### src/rtl/pea_enable_sched.sv
// Firing-enable scheduler for a three-phase polynomial-evaluation actor.
// Optional stall counter on OUTPUT back-pressure: define PEA_ENABLE_STALL_CNT_EN.
module pea_enable_sched #(
    parameter int WORD_SIZE   = 16,
    parameter int BUFFER_SIZE = 1024,
    parameter int STALL_W     = 16,
    localparam int CW = (BUFFER_SIZE <= 1) ? 1 : $clog2(BUFFER_SIZE)
) (
    input  logic               clk,
    input  logic               rst,
    input  logic [CW-1:0]      command_pop,
    input  logic [CW-1:0]      data_pop,
    input  logic [CW-1:0]      result_free_space,
    input  logic [CW-1:0]      status_free_space,
    input  logic [2:0]         mode,
    input  logic [4:0]         b,
    input  logic [3:0]         N,
    input  logic               fire,
    input  logic               done,
    output logic               enable,
    output logic [1:0]         phase,
`ifdef PEA_ENABLE_STALL_CNT_EN
    output logic               busy,
    output logic               fire_err,
    output logic [STALL_W-1:0] stall_count
`else
    output logic               busy,
    output logic               fire_err
`endif
);

    localparam int CMP_W = (CW > 5) ? CW : 5;
    localparam logic [CMP_W-1:0] ONE_C = {{(CMP_W-1){1'b0}}, 1'b1};

    localparam logic [2:0] MODE_GET_COMMAND = 3'd0;
    localparam logic [2:0] MODE_STP         = 3'd1;
    localparam logic [2:0] MODE_EVP         = 3'd2;
    localparam logic [2:0] MODE_EVB         = 3'd3;
    localparam logic [2:0] MODE_RST         = 3'd4;

    typedef enum logic [1:0] {
        PH_SETUP_COMP = 2'd0,
        PH_COMP       = 2'd1,
        PH_OUTPUT     = 2'd2
    } phase_t;

    if (WORD_SIZE < 1 || STALL_W < 1) begin : g_param_check
        $error("pea_enable_sched: WORD_SIZE and STALL_W must be positive");
    end

    phase_t      phase_r, phase_nxt_s;
    logic        busy_r;
    logic        enable_r;
    logic        fire_err_r;
    logic        rst_dly_r;
    logic [2:0]  held_mode_r;
    logic [4:0]  held_b_r;
    logic [3:0]  held_n_r;

    logic             ready_s;
    logic             fire_acc_s;
    logic             done_acc_s;
    logic             enable_nxt_s;
    logic [CMP_W-1:0] cmd_x_s, data_x_s, result_x_s, status_x_s;
    logic [CMP_W-1:0] b_x_s, np1_x_s, r_x_s;

    // Zero-extend every comparison operand to a common width.
    always_comb begin
        cmd_x_s    = CMP_W'(command_pop);
        data_x_s   = CMP_W'(data_pop);
        result_x_s = CMP_W'(result_free_space);
        status_x_s = CMP_W'(status_free_space);
        b_x_s      = CMP_W'(b);
        np1_x_s    = CMP_W'({1'b0, N} + 5'd1);
        if (held_mode_r == MODE_EVB) begin
            r_x_s = CMP_W'(held_b_r);
        end else begin
            r_x_s = ONE_C;
        end
    end

    // Readiness term for the current phase; OUTPUT uses the values latched at fire.
    always_comb begin
        ready_s = 1'b0;
        case (phase_r)
            PH_SETUP_COMP: begin
                case (mode)
                    MODE_GET_COMMAND: ready_s = (cmd_x_s >= ONE_C);
                    MODE_STP:         ready_s = (data_x_s >= np1_x_s);
                    MODE_EVP:         ready_s = (data_x_s >= ONE_C);
                    MODE_EVB:         ready_s = (b != 5'd0) && (data_x_s >= b_x_s);
                    MODE_RST:         ready_s = 1'b1;
                    default:          ready_s = 1'b0;
                endcase
            end
            PH_COMP:   ready_s = ~busy_r;
            PH_OUTPUT: ready_s = (status_x_s >= ONE_C) && (result_x_s >= r_x_s);
            default:   ready_s = 1'b0;
        endcase
    end

    // Handshake qualification; a done in the same cycle always wins over fire.
    always_comb begin
        done_acc_s   = done & busy_r;
        fire_acc_s   = fire & enable_r & ~busy_r & ~done;
        enable_nxt_s = ready_s & ~busy_r & ~fire_acc_s & ~done_acc_s & ~rst_dly_r;
    end

    // Phase next-state decode.
    always_comb begin
        phase_nxt_s = phase_r;
        if (done_acc_s) begin
            case (phase_r)
                PH_COMP: begin
                    if (held_mode_r == MODE_EVP || held_mode_r == MODE_EVB) begin
                        phase_nxt_s = PH_OUTPUT;
                    end else begin
                        phase_nxt_s = PH_SETUP_COMP;
                    end
                end
                PH_OUTPUT: phase_nxt_s = PH_SETUP_COMP;
                default:   phase_nxt_s = phase_r;
            endcase
        end else if (fire_acc_s && phase_r == PH_SETUP_COMP) begin
            phase_nxt_s = PH_COMP;
        end else begin
            phase_nxt_s = phase_r;
        end
    end

    // Phase, handshake and latched-command state.
    always_ff @(posedge clk) begin
        if (rst) begin
            phase_r     <= PH_SETUP_COMP;
            busy_r      <= 1'b0;
            enable_r    <= 1'b0;
            fire_err_r  <= 1'b0;
            rst_dly_r   <= 1'b1;
            held_mode_r <= 3'd0;
            held_b_r    <= 5'd0;
            held_n_r    <= 4'd0;
        end else begin
            phase_r   <= phase_nxt_s;
            enable_r  <= enable_nxt_s;
            rst_dly_r <= 1'b0;
            if (fire_acc_s) begin
                busy_r <= 1'b1;
            end else if (done_acc_s) begin
                busy_r <= 1'b0;
            end
            if (fire && !fire_acc_s) begin
                fire_err_r <= 1'b1;
            end
            // A new invocation starts only from SETUP_COMP; OUTPUT reuses the held command.
            if (fire_acc_s && phase_r == PH_SETUP_COMP) begin
                held_mode_r <= mode;
                held_b_r    <= b;
                held_n_r    <= N;
            end
        end
    end

`ifdef PEA_ENABLE_STALL_CNT_EN
    logic [STALL_W-1:0] stall_cnt_r;

    // Saturating count of idle OUTPUT cycles spent waiting on downstream space.
    always_ff @(posedge clk) begin
        if (rst) begin
            stall_cnt_r <= {STALL_W{1'b0}};
        end else if (phase_r == PH_OUTPUT && !busy_r && !ready_s && !(&stall_cnt_r)) begin
            stall_cnt_r <= stall_cnt_r + {{(STALL_W-1){1'b0}}, 1'b1};
        end
    end

    assign stall_count = stall_cnt_r;
`endif

    assign enable   = enable_r;
    assign phase    = phase_r;
    assign busy     = busy_r;
    assign fire_err = fire_err_r;

    logic unused_s;
    assign unused_s = ^held_n_r;

endmodule

### config.mk
export PLATFORM = asap7
export DESIGN_NAME = pea_enable_sched
export DESIGN_NICKNAME = d
export VERILOG_FILES = /design/src/rtl/pea_enable_sched.sv
export SDC_FILE = /design/constraint.sdc
export NUM_CORES = 1
export LEC_CHECK = 0
export ABC_AREA = 1
export BUFFER_PORTS_ARGS = -buffer_cell BUFx4_ASAP7_75t_R
export CAP_MARGIN = 10
export CORE_ASPECT_RATIO = 0.9
export CORE_MARGIN = 1
export CORE_UTILIZATION = 50
export CORNER = TC
export CTS_BUF_LIST = BUFx2_ASAP7_75t_R BUFx4_ASAP7_75t_R BUFx8_ASAP7_75t_R
export CTS_CLUSTER_SIZE = 28
export DETAILED_ROUTE_END_ITERATION = 7
export GPL_ROUTABILITY_DRIVEN = 1
export GPL_TIMING_DRIVEN = 1
export PLACE_DENSITY_LB_ADDON = 0.05
export REMOVE_ABC_BUFFERS = 1
export SYNTH_ARGS = -nofsm -noshare
export SYNTH_HDL_FRONTEND = slang
export SYNTH_SLANG_ARGS = --single-unit
### constraint.sdc
# times in ps, capacitances in fF
create_clock -name clk -period 210 [get_ports clk]
set_input_delay 10.5 -clock clk [delete_from_list [all_inputs] [get_ports clk]]
set_output_delay 10.5 -clock clk [all_outputs]
set_load 5 [all_outputs]
==> impl_results.md, run 1 <==
* Status: finished, final reports clean
* Max Fclk at a little under 5000 MHz
* Sink Count at 14
* CTS tree: built
* Comb pwr share at 34.4%
* Mapped Cells at 156
* Largest fanout on the critical path at 5
* Share of layout cells above drive strength 1 at 46.09%
* Net switching power figure at 59.92 uW
* Critical path type: register to register
* NumNets Final at 287
* Placed insts at 258
* Minimum clock period at 204.6 ps
* Root Driver: BUFx2
* Area share of the largest cell type after synthesis at 23.41%
* Top-Level Pins at 61
* Maxcap violations at 0
* Hold path cells at 3
* Dpl cell area at 24.84 um^2
* Starting Density at a little over half
* Height of the chip at between 7 and 8 um
* Drt first pass iters at 2
* Cell Int Power at 153.8 uW
* Worst EP required at 242 ps
* Routability-driven placement congestion ratio at 0.4997
* GRT Total Usage at 8.168%
* Vias in the first global route at roughly 1600
* Die Wd at 8.224 um
* Switching share of power at 28.04%
* Worst skew pair latency at 43 ps
* Syn Area/Cell at ~0.11 um^2
* Pleak at around 24 nW
* Slew Viols, Final at 0
* Yosys warns at 1
* Non-Filler Instances at 270
* Crit end category: register
* DRT Wirelength at 395 um
* Synthesized area at 17.44 um^2
* Largest net degree at the start of global routing at 11
* Post-synth top cells: INVx1, NOR2x1, AOI21x1
* Main synth FF type: DFFHQNx1
* Power Density at ~8300 nW/um^2
* CTS max path bufs at 2
* Period utilisation layout at 97.43%
* Worst min path class: input pin to register
* First-pass GRT wire length at 661 um
* Diodes inserted at 0
* Setup crit start kind: register
* Area leader, netlist: DFFHQNx1
* Asr flop ratio synth at 0%
* Count leader, synth: INVx1
* Routed WL per cell at 1.463 um
* H-tree depth at 1
* Vias/cell at 5.907
* Cts bufs inserted at 3
* Synth area leaders: DFFHQNx1, AOI21x1, NOR2x1
* Gr ovfl total at 0
* Seq/Total Area, Yosys at 23.41%
* Reg clk slew, reported paths at 27 ps
* # DRC at 0
* Initial DRC Count at 24
* Routed via count at 1595
* Design Area, Final at 25.85 um^2
* Post-route ant nets at 0
* Slew HR at 81.23%
* R2R depth at 8
* Synth cell types at 27
* Buffers on Ports at 60
* P&R area growth vs syn at 48.24%
* Max VDD drop at ~3400 uV
* Final setup fails at 0
* Post-synthesis register bit count at 14
* WL M4 at 47 um
* WP data arrival at 236 ps
* Clock power share at a little over a quarter
* Worst Max-Slew Pin Slew at between 60 and 70 ps
* Fin. Hold Viols at 0
* Die Area at 62.52 um^2
* Routed M3 length at approximately 180 um
* Clock skew at 3.563 ps
* Core area at 33.24 um^2
* WL M2 at 141 um
* Sequential power share at 39.0%
* Dpl hpwl at 349.4 um
* Row Count at 20
[power by group through the flow]
stage,logic (mW),clock network (mW),registers [mW]
after floorplan,0.0334,0,0.0866
after global placement,0.0701,0,0.0867
after detailed placement,0.0711,0,0.0867
after CTS,0.0734,0.0568,0.0834
after global routing,0.0766,0.0597,0.0835
final,0.0735,0.0568,0.0834
[layout by cell type (no fill, tap or decap), drive strengths merged]
master / n
NAND2: 11
AND3: 1
NOR2: 18
AND2: 5
AOI22: 1
NOR3: 3
OR5: 2
BUF: 75
AOI211: 2
OR4: 2
INV: 33
AO21: 10
DFFHQN: 14
NAND3: 1
AND4: 2
OA22: 1
OR3: 6
AOI21: 16
AO22: 1
OAI21: 12
OA211: 1
OA21: 13
[sequential cells by signal, indices dropped and copies added (netlist names)]
register,cells
phase,2
held_b_r,5
enable,1
rst_dly_r,1
held_mode_r,3
busy,1
fire_err,1
[final timing paths]
check	from	endpoint	slack, ps
min reg2reg	held_b_r[1]	held_b_r[1]	58
min	fire	fire_err	9
max reg2reg	held_mode_r[1]	enable	5
max	held_mode_r[1]	enable	5
[per-stage QoR]
step                      hold WS, ps  worst slack (ps)  util, %  TNS [ps]  power, mW
after floorplan               -0.1058             7.612        -         0     0.1199
after global placement          28.10             9.283    74.74         0     0.1567
after detailed placement        28.21             3.336    74.74         0     0.1578
after CTS                       9.003             5.967    77.46         0     0.2136
after global routing            7.466           -0.9409    77.76   -0.9409     0.2198
final                           9.260             5.402    77.76         0     0.2137
[cell type report]
type	count	area (um^2)
clock buffers	4	0.3937
fillers	182	7.392
inverters	33	1.560
flip-flops and latches	14	4.082
repair buffers	71	6.984
well taps	40	1.166
multi-input cells	108	11.66
[per-layer routing]
layer  global-route usage [%]  up-vias  part of all wire, %
M1                          -      668                    -
M7                          0        -                    0
M5                      4.254        0                  6.6
M6                          0        0                    0
M2                      15.65      807                   36
M3                      16.20       96                   45
M4                      4.197       24                   12
[cells by family (layout without fill, tap and decap cells)]
family | Yosys count | after routing | synth area share [%]
AOI/OAI and AO/OA | 57 | 57 | 36.54
and+or+nand+nor | 51 | 51 | 30.35
buffers and inverters | 34 | 108 | 9.699
DFF | 14 | 14 | 23.41
[critical path, stage by stage, from the launching register on]
cell      delay, ps
DFFHQNx1         65
INVx2            17
NAND3x2          27
NOR3x1           19
NOR2x1           14
AOI21x1          12
OAI21x1          14
AOI21x1          12
AOI21x1          13
[timing repair]
| item | CTS | global route |
|---|---|---|
| hold buffers | 7 | 0 |
| endpoints found under the hold margin | 9 | 0 |
| gates resized for setup | 0 | 1 |
| endpoints found under the setup margin | 0 | 1 |
| setup buffers | 0 | 1 |
(Power assumes the default switching activity.)
==> inputs of run 2 (changes only) <==
Settings changed: CORE_UTILIZATION 50 to 37.
==> run 2 against run 1 <==
Net effect: fmax up 1.4%; die area up 26%; largest power group unchanged; register-to-register slack better by 3 ps; critical endpoint is now held_b_r[0]; flip-flop and latch count unchanged; largest cell class unchanged; cell area up 0.68%; sequential power about the same; total power down 0.94%.
==> impl_results.md, run 2 (synthesized netlist as in run 1, its figures left out) <==
* Status: finished, final reports clean
* Top-Level Pins at 61
* Die Wd at 9.236 um
* P&R area growth vs syn at 49.24%
* Routed WL per cell at roughly 1.3 um
* # DRC at 0
* Minimum clock period at between 200 and 250 ps
* Drt first pass iters at 2
* NumNets Final at 287
* Max reg flops at 5
* Max VDD drop at 3328 uV
* CTS max path bufs at 2
* DR top layer: M5
* WL M4 at slightly above 30 um
* Diodes inserted at 0
* Largest fanout on the critical path at 10
* Setup crit start kind: register
* Routed via count at about 1500
* Slew Viols, Final at 0
* Sink Count at 14
* Worst EP required at 240 ps
* Post-Route Utilization at 58.35%
* Worst Max-Slew Pin Slew at approximately 55 ps
* Total Power at 211.7 uW
* Critical path type: register to register
* Root Driver: BUFx2
* Power Density at 8134 nW/um^2
* Period utilisation layout at 96.13%
* Clock skew at approximately 3.5 ps
* Most common library cell in the layout ignoring fill and taps: BUFx4
* Core area at 44.60 um^2
* Most frequent cells in the layout: BUFx4, INVx1, NOR2x1
* WP data arrival at 232 ps
* Slew HR at between 80 and 90%
* Final setup fails at 0
* Routed M3 length at roughly 150 um
* Worst skew pair latency at 42 ps
* Gr ovfl total at 0
* CTS tree: built
* WL M2 at around 150 um
* Routability-driven placement congestion ratio at 0.5267
* H-tree depth at 1
* GRT Total Usage at 6.188%
* Reg clk slew, reported paths at 26 ps
* Worst min path class: input pin to register
* Fin. Hold Viols at 0
* Max Fclk at around 5000 MHz
* Starting Density at about two fifths
* Largest Register: held_b_r
* Initial DRC Count at 7
* Cts bufs inserted at 3
* Dpl hpwl at 337.6 um
* Pleak at between 20 and 25 nW
* Height of the chip at roughly 8.5 um
* Post-route ant nets at 0
* Fill cells at 253
* First-pass GRT wire length at 619 um
* Share of layout cells above drive strength 1 at 46.09%
* Vias/cell at around 5.5
* Row Count at 23
* Buffers on Ports at 60
* Crit end category: register
* Vias in the first global route at 1642
* RSZ-0062 raised after global routing: yes
* Die Area at about 79 um^2
* Maxcap violations at 0
* DRT Wirelength at ~370 um
* Largest net degree at the start of global routing at 11
## run 2: cell counts in the layout (fill, tap and decap cells not counted)
Identical to the previous run, type by type.
## run 2: where the power goes
group / total (mW) / leakage, nW / switching, mW / internal (mW)
Sequential: 0.0832 / 3.10 / 0.00174 / 0.0815
Clock: 0.0552 / 0.443 / 0.0247 / 0.0305
Combinational: 0.0733 / 20.0 / 0.0315 / 0.0418
Total: 0.212 / 23.6 / 0.0579 / 0.154
## run 2: final timing paths
path | from | endpoint | slack [ps] | cells after the start
max | enable | held_b_r[0] | 8 | 5
min | fire | fire_err | 10 | 3
max reg2reg | enable | held_b_r[0] | 8 | 5
min reg2reg | held_b_r[1] | held_b_r[1] | 56 | 1
## run 2: through the flow
stage	cells	instance area (um^2)	setup slack, ps	hold slack (ps)	setup TNS, ps
after floorplan	155	17.29	7.612	-0.1058	0
final	276	26.03	8.131	10.43	0
after global routing	276	26.03	-1.340	7.928	-1.340
after global placement	265	25.11	7.571	29.03	0
after CTS	275	25.94	7.584	0.8594	0
after detailed placement	265	25.11	4.503	29.12	0
## run 2: what timing repair did
| item | CTS | global route |
|---|---|---|
| hold buffers | 6 | 1 |
| resized for setup | 0 | 1 |
| hold endpoints to repair | 6 | 1 |
| setup buffers | 0 | 0 |
| endpoints found under the setup margin | 0 | 1 |
## run 2: final cells by class
cell class              count  area (um^2)  share of cell area [%]
multi-input cells         108        11.66                   44.82
repair buffers             71        6.984                   26.83
flip-flops and latches     14        4.082                   15.69
inverters                  33        1.560                   5.994
well taps                  46        1.341                   5.154
clock buffers               4       0.3937                   1.513
## run 2: worst max-delay path, stage by stage (launching register included)
cell and delay, ps:
DFFHQNx1 59, INVx3 11, AND4x1 41, AND2x4 32, OA21x2 24, OA21x2 21
## run 2: layer usage
metal	track usage, %	vias to the layer above
M2	12.35	744
M5	4.590	0
M6	0	0
M3	11.18	74
M7	0	-
M1	-	668
M4	2.522	33
==> inputs of run 3 (changes only) <==
Settings changed: CORE_UTILIZATION 37 to 25.
==> run 3 against run 2 <==
Net effect: worst hold slack worse by 0.54 ps; clock power up 3%; die area up 36%; worst setup slack worse by 0.41 ps; fmax down 0.20%; cell area up 1.7%; cell count up 4.7%; core utilization down 20 points; sequential power about the same; clock skew down 0.43 ps; count of clock-buffer cells in the layout unchanged; non-clock buffer count up 1; largest cell class unchanged; highest routed layer unchanged.
==> impl_results.md, run 3 (synthesized netlist as in run 1, its figures left out) <==
* WP data arrival at 233 ps
* Maxcap violations at 0
* Top-Level Pins at 61
* Worst min path class: input pin to register
* Slowest cell on the critical path: DFFHQNx1
* Routability-driven placement congestion ratio at 0.5301
* Status: finished, final reports clean
* Reg2reg start: held_mode_r[2]
* First-pass GRT wire length at 685 um
* Worst EP required at 241 ps
* Worst Max-Slew Pin Slew at 62.65 ps
* Max VDD drop at 1932 uV
* Max Fclk at 4944 MHz
* Height of the chip at 9.923 um
* Most frequent cells in the layout: BUFx4, INVx1, NOR2x1
* Period utilisation layout at ~96%
* NumNets Final at 288
* WP buf/inv at 0
* Largest Register: held_b_r
* Routed WL per cell at 1.429 um
* Row Count at 29
* Worst reg2reg setup slack at about 7.7 ps
* R2R Path End: enable
* Worst setup startpoint: held_mode_r[2]
* Die Wd at between 10 and 15 um
* Slew HR at 80.42%
* CTS tree: built
* Initial DRC Count at 13
* R2R depth at 7
* Routed via count at 1575
* Reg clk slew, reported paths at 27 ps
* Setup TNS at 0 ps
* Minimum clock period at 202.3 ps
* H-tree depth at 1
* Worst skew pair latency at roughly 42 ps
* Clock skew at 3.037 ps
* Buffers on Ports at 60
* Largest fanout on the critical path at 5
* Gr ovfl total at 0
* Drt first pass iters at 2
* Final setup fails at 0
* Setup crit start kind: register
* Cts bufs inserted at 3
* Post-route ant nets at 0
* Slew Viols, Final at 0
* Post-Route Utilization at 38.63%
* Fin. Hold Viols at 0
* Pleak at approximately 24 nW
* P&R area growth vs syn at 51.75%
* Most common library cell in the layout ignoring fill and taps: BUFx4
* Most frequent CP cell: AOI21x1
* Crit path depth at 7
* Vias in the first global route at 1639
* DRT Wirelength at approximately 410 um
* # DRC at 0
* Vias/cell at between 5 and 6
* GRT Total Usage at 4.914%
* Starting Density at between 20% and 30%
* Max reg flops at 5
* Core area at 68.50 um^2
* Die Area at between 100 and 150 um^2
* RSZ-0062 raised after global routing: no
* Final hold slack at around 10 ps
* Dpl hpwl at 380.7 um
* Last element of the critical path: enable
* Share of layout cells above drive strength 1 at 46.32%
* Crit-path cells: NAND3x2, NOR3x1, NOR2x1, AOI21x1, OAI21x1, AOI21x1, AOI21x1
* Diodes inserted at 0
* Power Density at 8084 nW/um^2
* Root Driver: BUFx2
* Crit end category: register
* Largest net degree at the start of global routing at 11
* Sink Count at 14
* Critical Path Max Stage Delay at 71 ps
* CTS max path bufs at 2
* Delay-heaviest family, CP: flip-flops
* Critical path type: register to register
run 3: changes by cell type in the layout (fill, tap and decap cells not counted):
cell,change
BUFx3,+1
run 3: power by group:
part	leakage (nW)	internal, mW	switching [mW]
Combinational	20.2	0.0419	0.0317
Sequential	3.10	0.0815	0.00187
Clock	0.443	0.0306	0.0264
Total	23.8	0.154	0.0599
run 3: metrics by stage:
step | std cells | power [mW] | setup WS (ps) | cell area [um^2]
finish | 289 | 0.2139 | 7.725 | 26.46
global route | 289 | 0.2204 | 0.05096 | 26.46
CTS | 288 | 0.2150 | 5.254 | 26.38
detailed placement | 278 | 0.1589 | 3.090 | 25.54
global placement | 278 | 0.1585 | 8.494 | 25.54
floorplan | 155 | 0.1199 | 7.612 | 17.29
run 3: worst min-delay path by stage:
stage / start / cells past startpoint / end / slack, ps
5_1_grt: fire / 3 / fire_err / 8
2_1_floorplan: rst / 0 / rst_dly_r / -0.1
3_5_place_dp: rst / 1 / rst_dly_r / 28
3_3_place_gp: rst / 1 / rst_dly_r / 28
4_1_cts: mode[2] / 2 / held_mode_r[2] / 0.2
6_report: fire / 3 / fire_err / 10
run 3: what timing repair did:
| item | CTS | global route |
|---|---|---|
| setup buffers | 0 | 0 |
| hold buffers | 6 | 1 |
| resized for setup | 0 | 1 |
| setup endpoints to repair | 0 | 1 |
| hold endpoints to repair | 8 | 1 |
run 3: layer usage:
layer | global-route usage (%) | up-vias | wire (um) | part of all wire (%)
M1 | - | 670 | - | -
M7 | 0 | - | 0 | 0
M3 | 9.802 | 81 | 186 | 45
M5 | 1.849 | 0 | 18 | 4.4
M6 | 0 | 0 | 0 | 0
M2 | 9.694 | 800 | 156 | 38
M4 | 2.644 | 24 | 52 | 13
run 3: layout make-up:
| cell class | count | area (um^2) |
|---|---|---|
| Clock buffer | 4 | 0.3937 |
| Fill cell | 373 | 42.03 |
| Inverter | 33 | 1.560 |
| Multi-Input combinational cell | 108 | 11.66 |
| Sequential cell | 14 | 4.082 |
| Tap cell | 58 | 1.691 |
| Timing Repair Buffer | 72 | 7.071 |
run 3: tightest hold or removal path, stage by stage:
cell    delay, ps
BUFx4          22
AO21x1         19
AND2x2         18
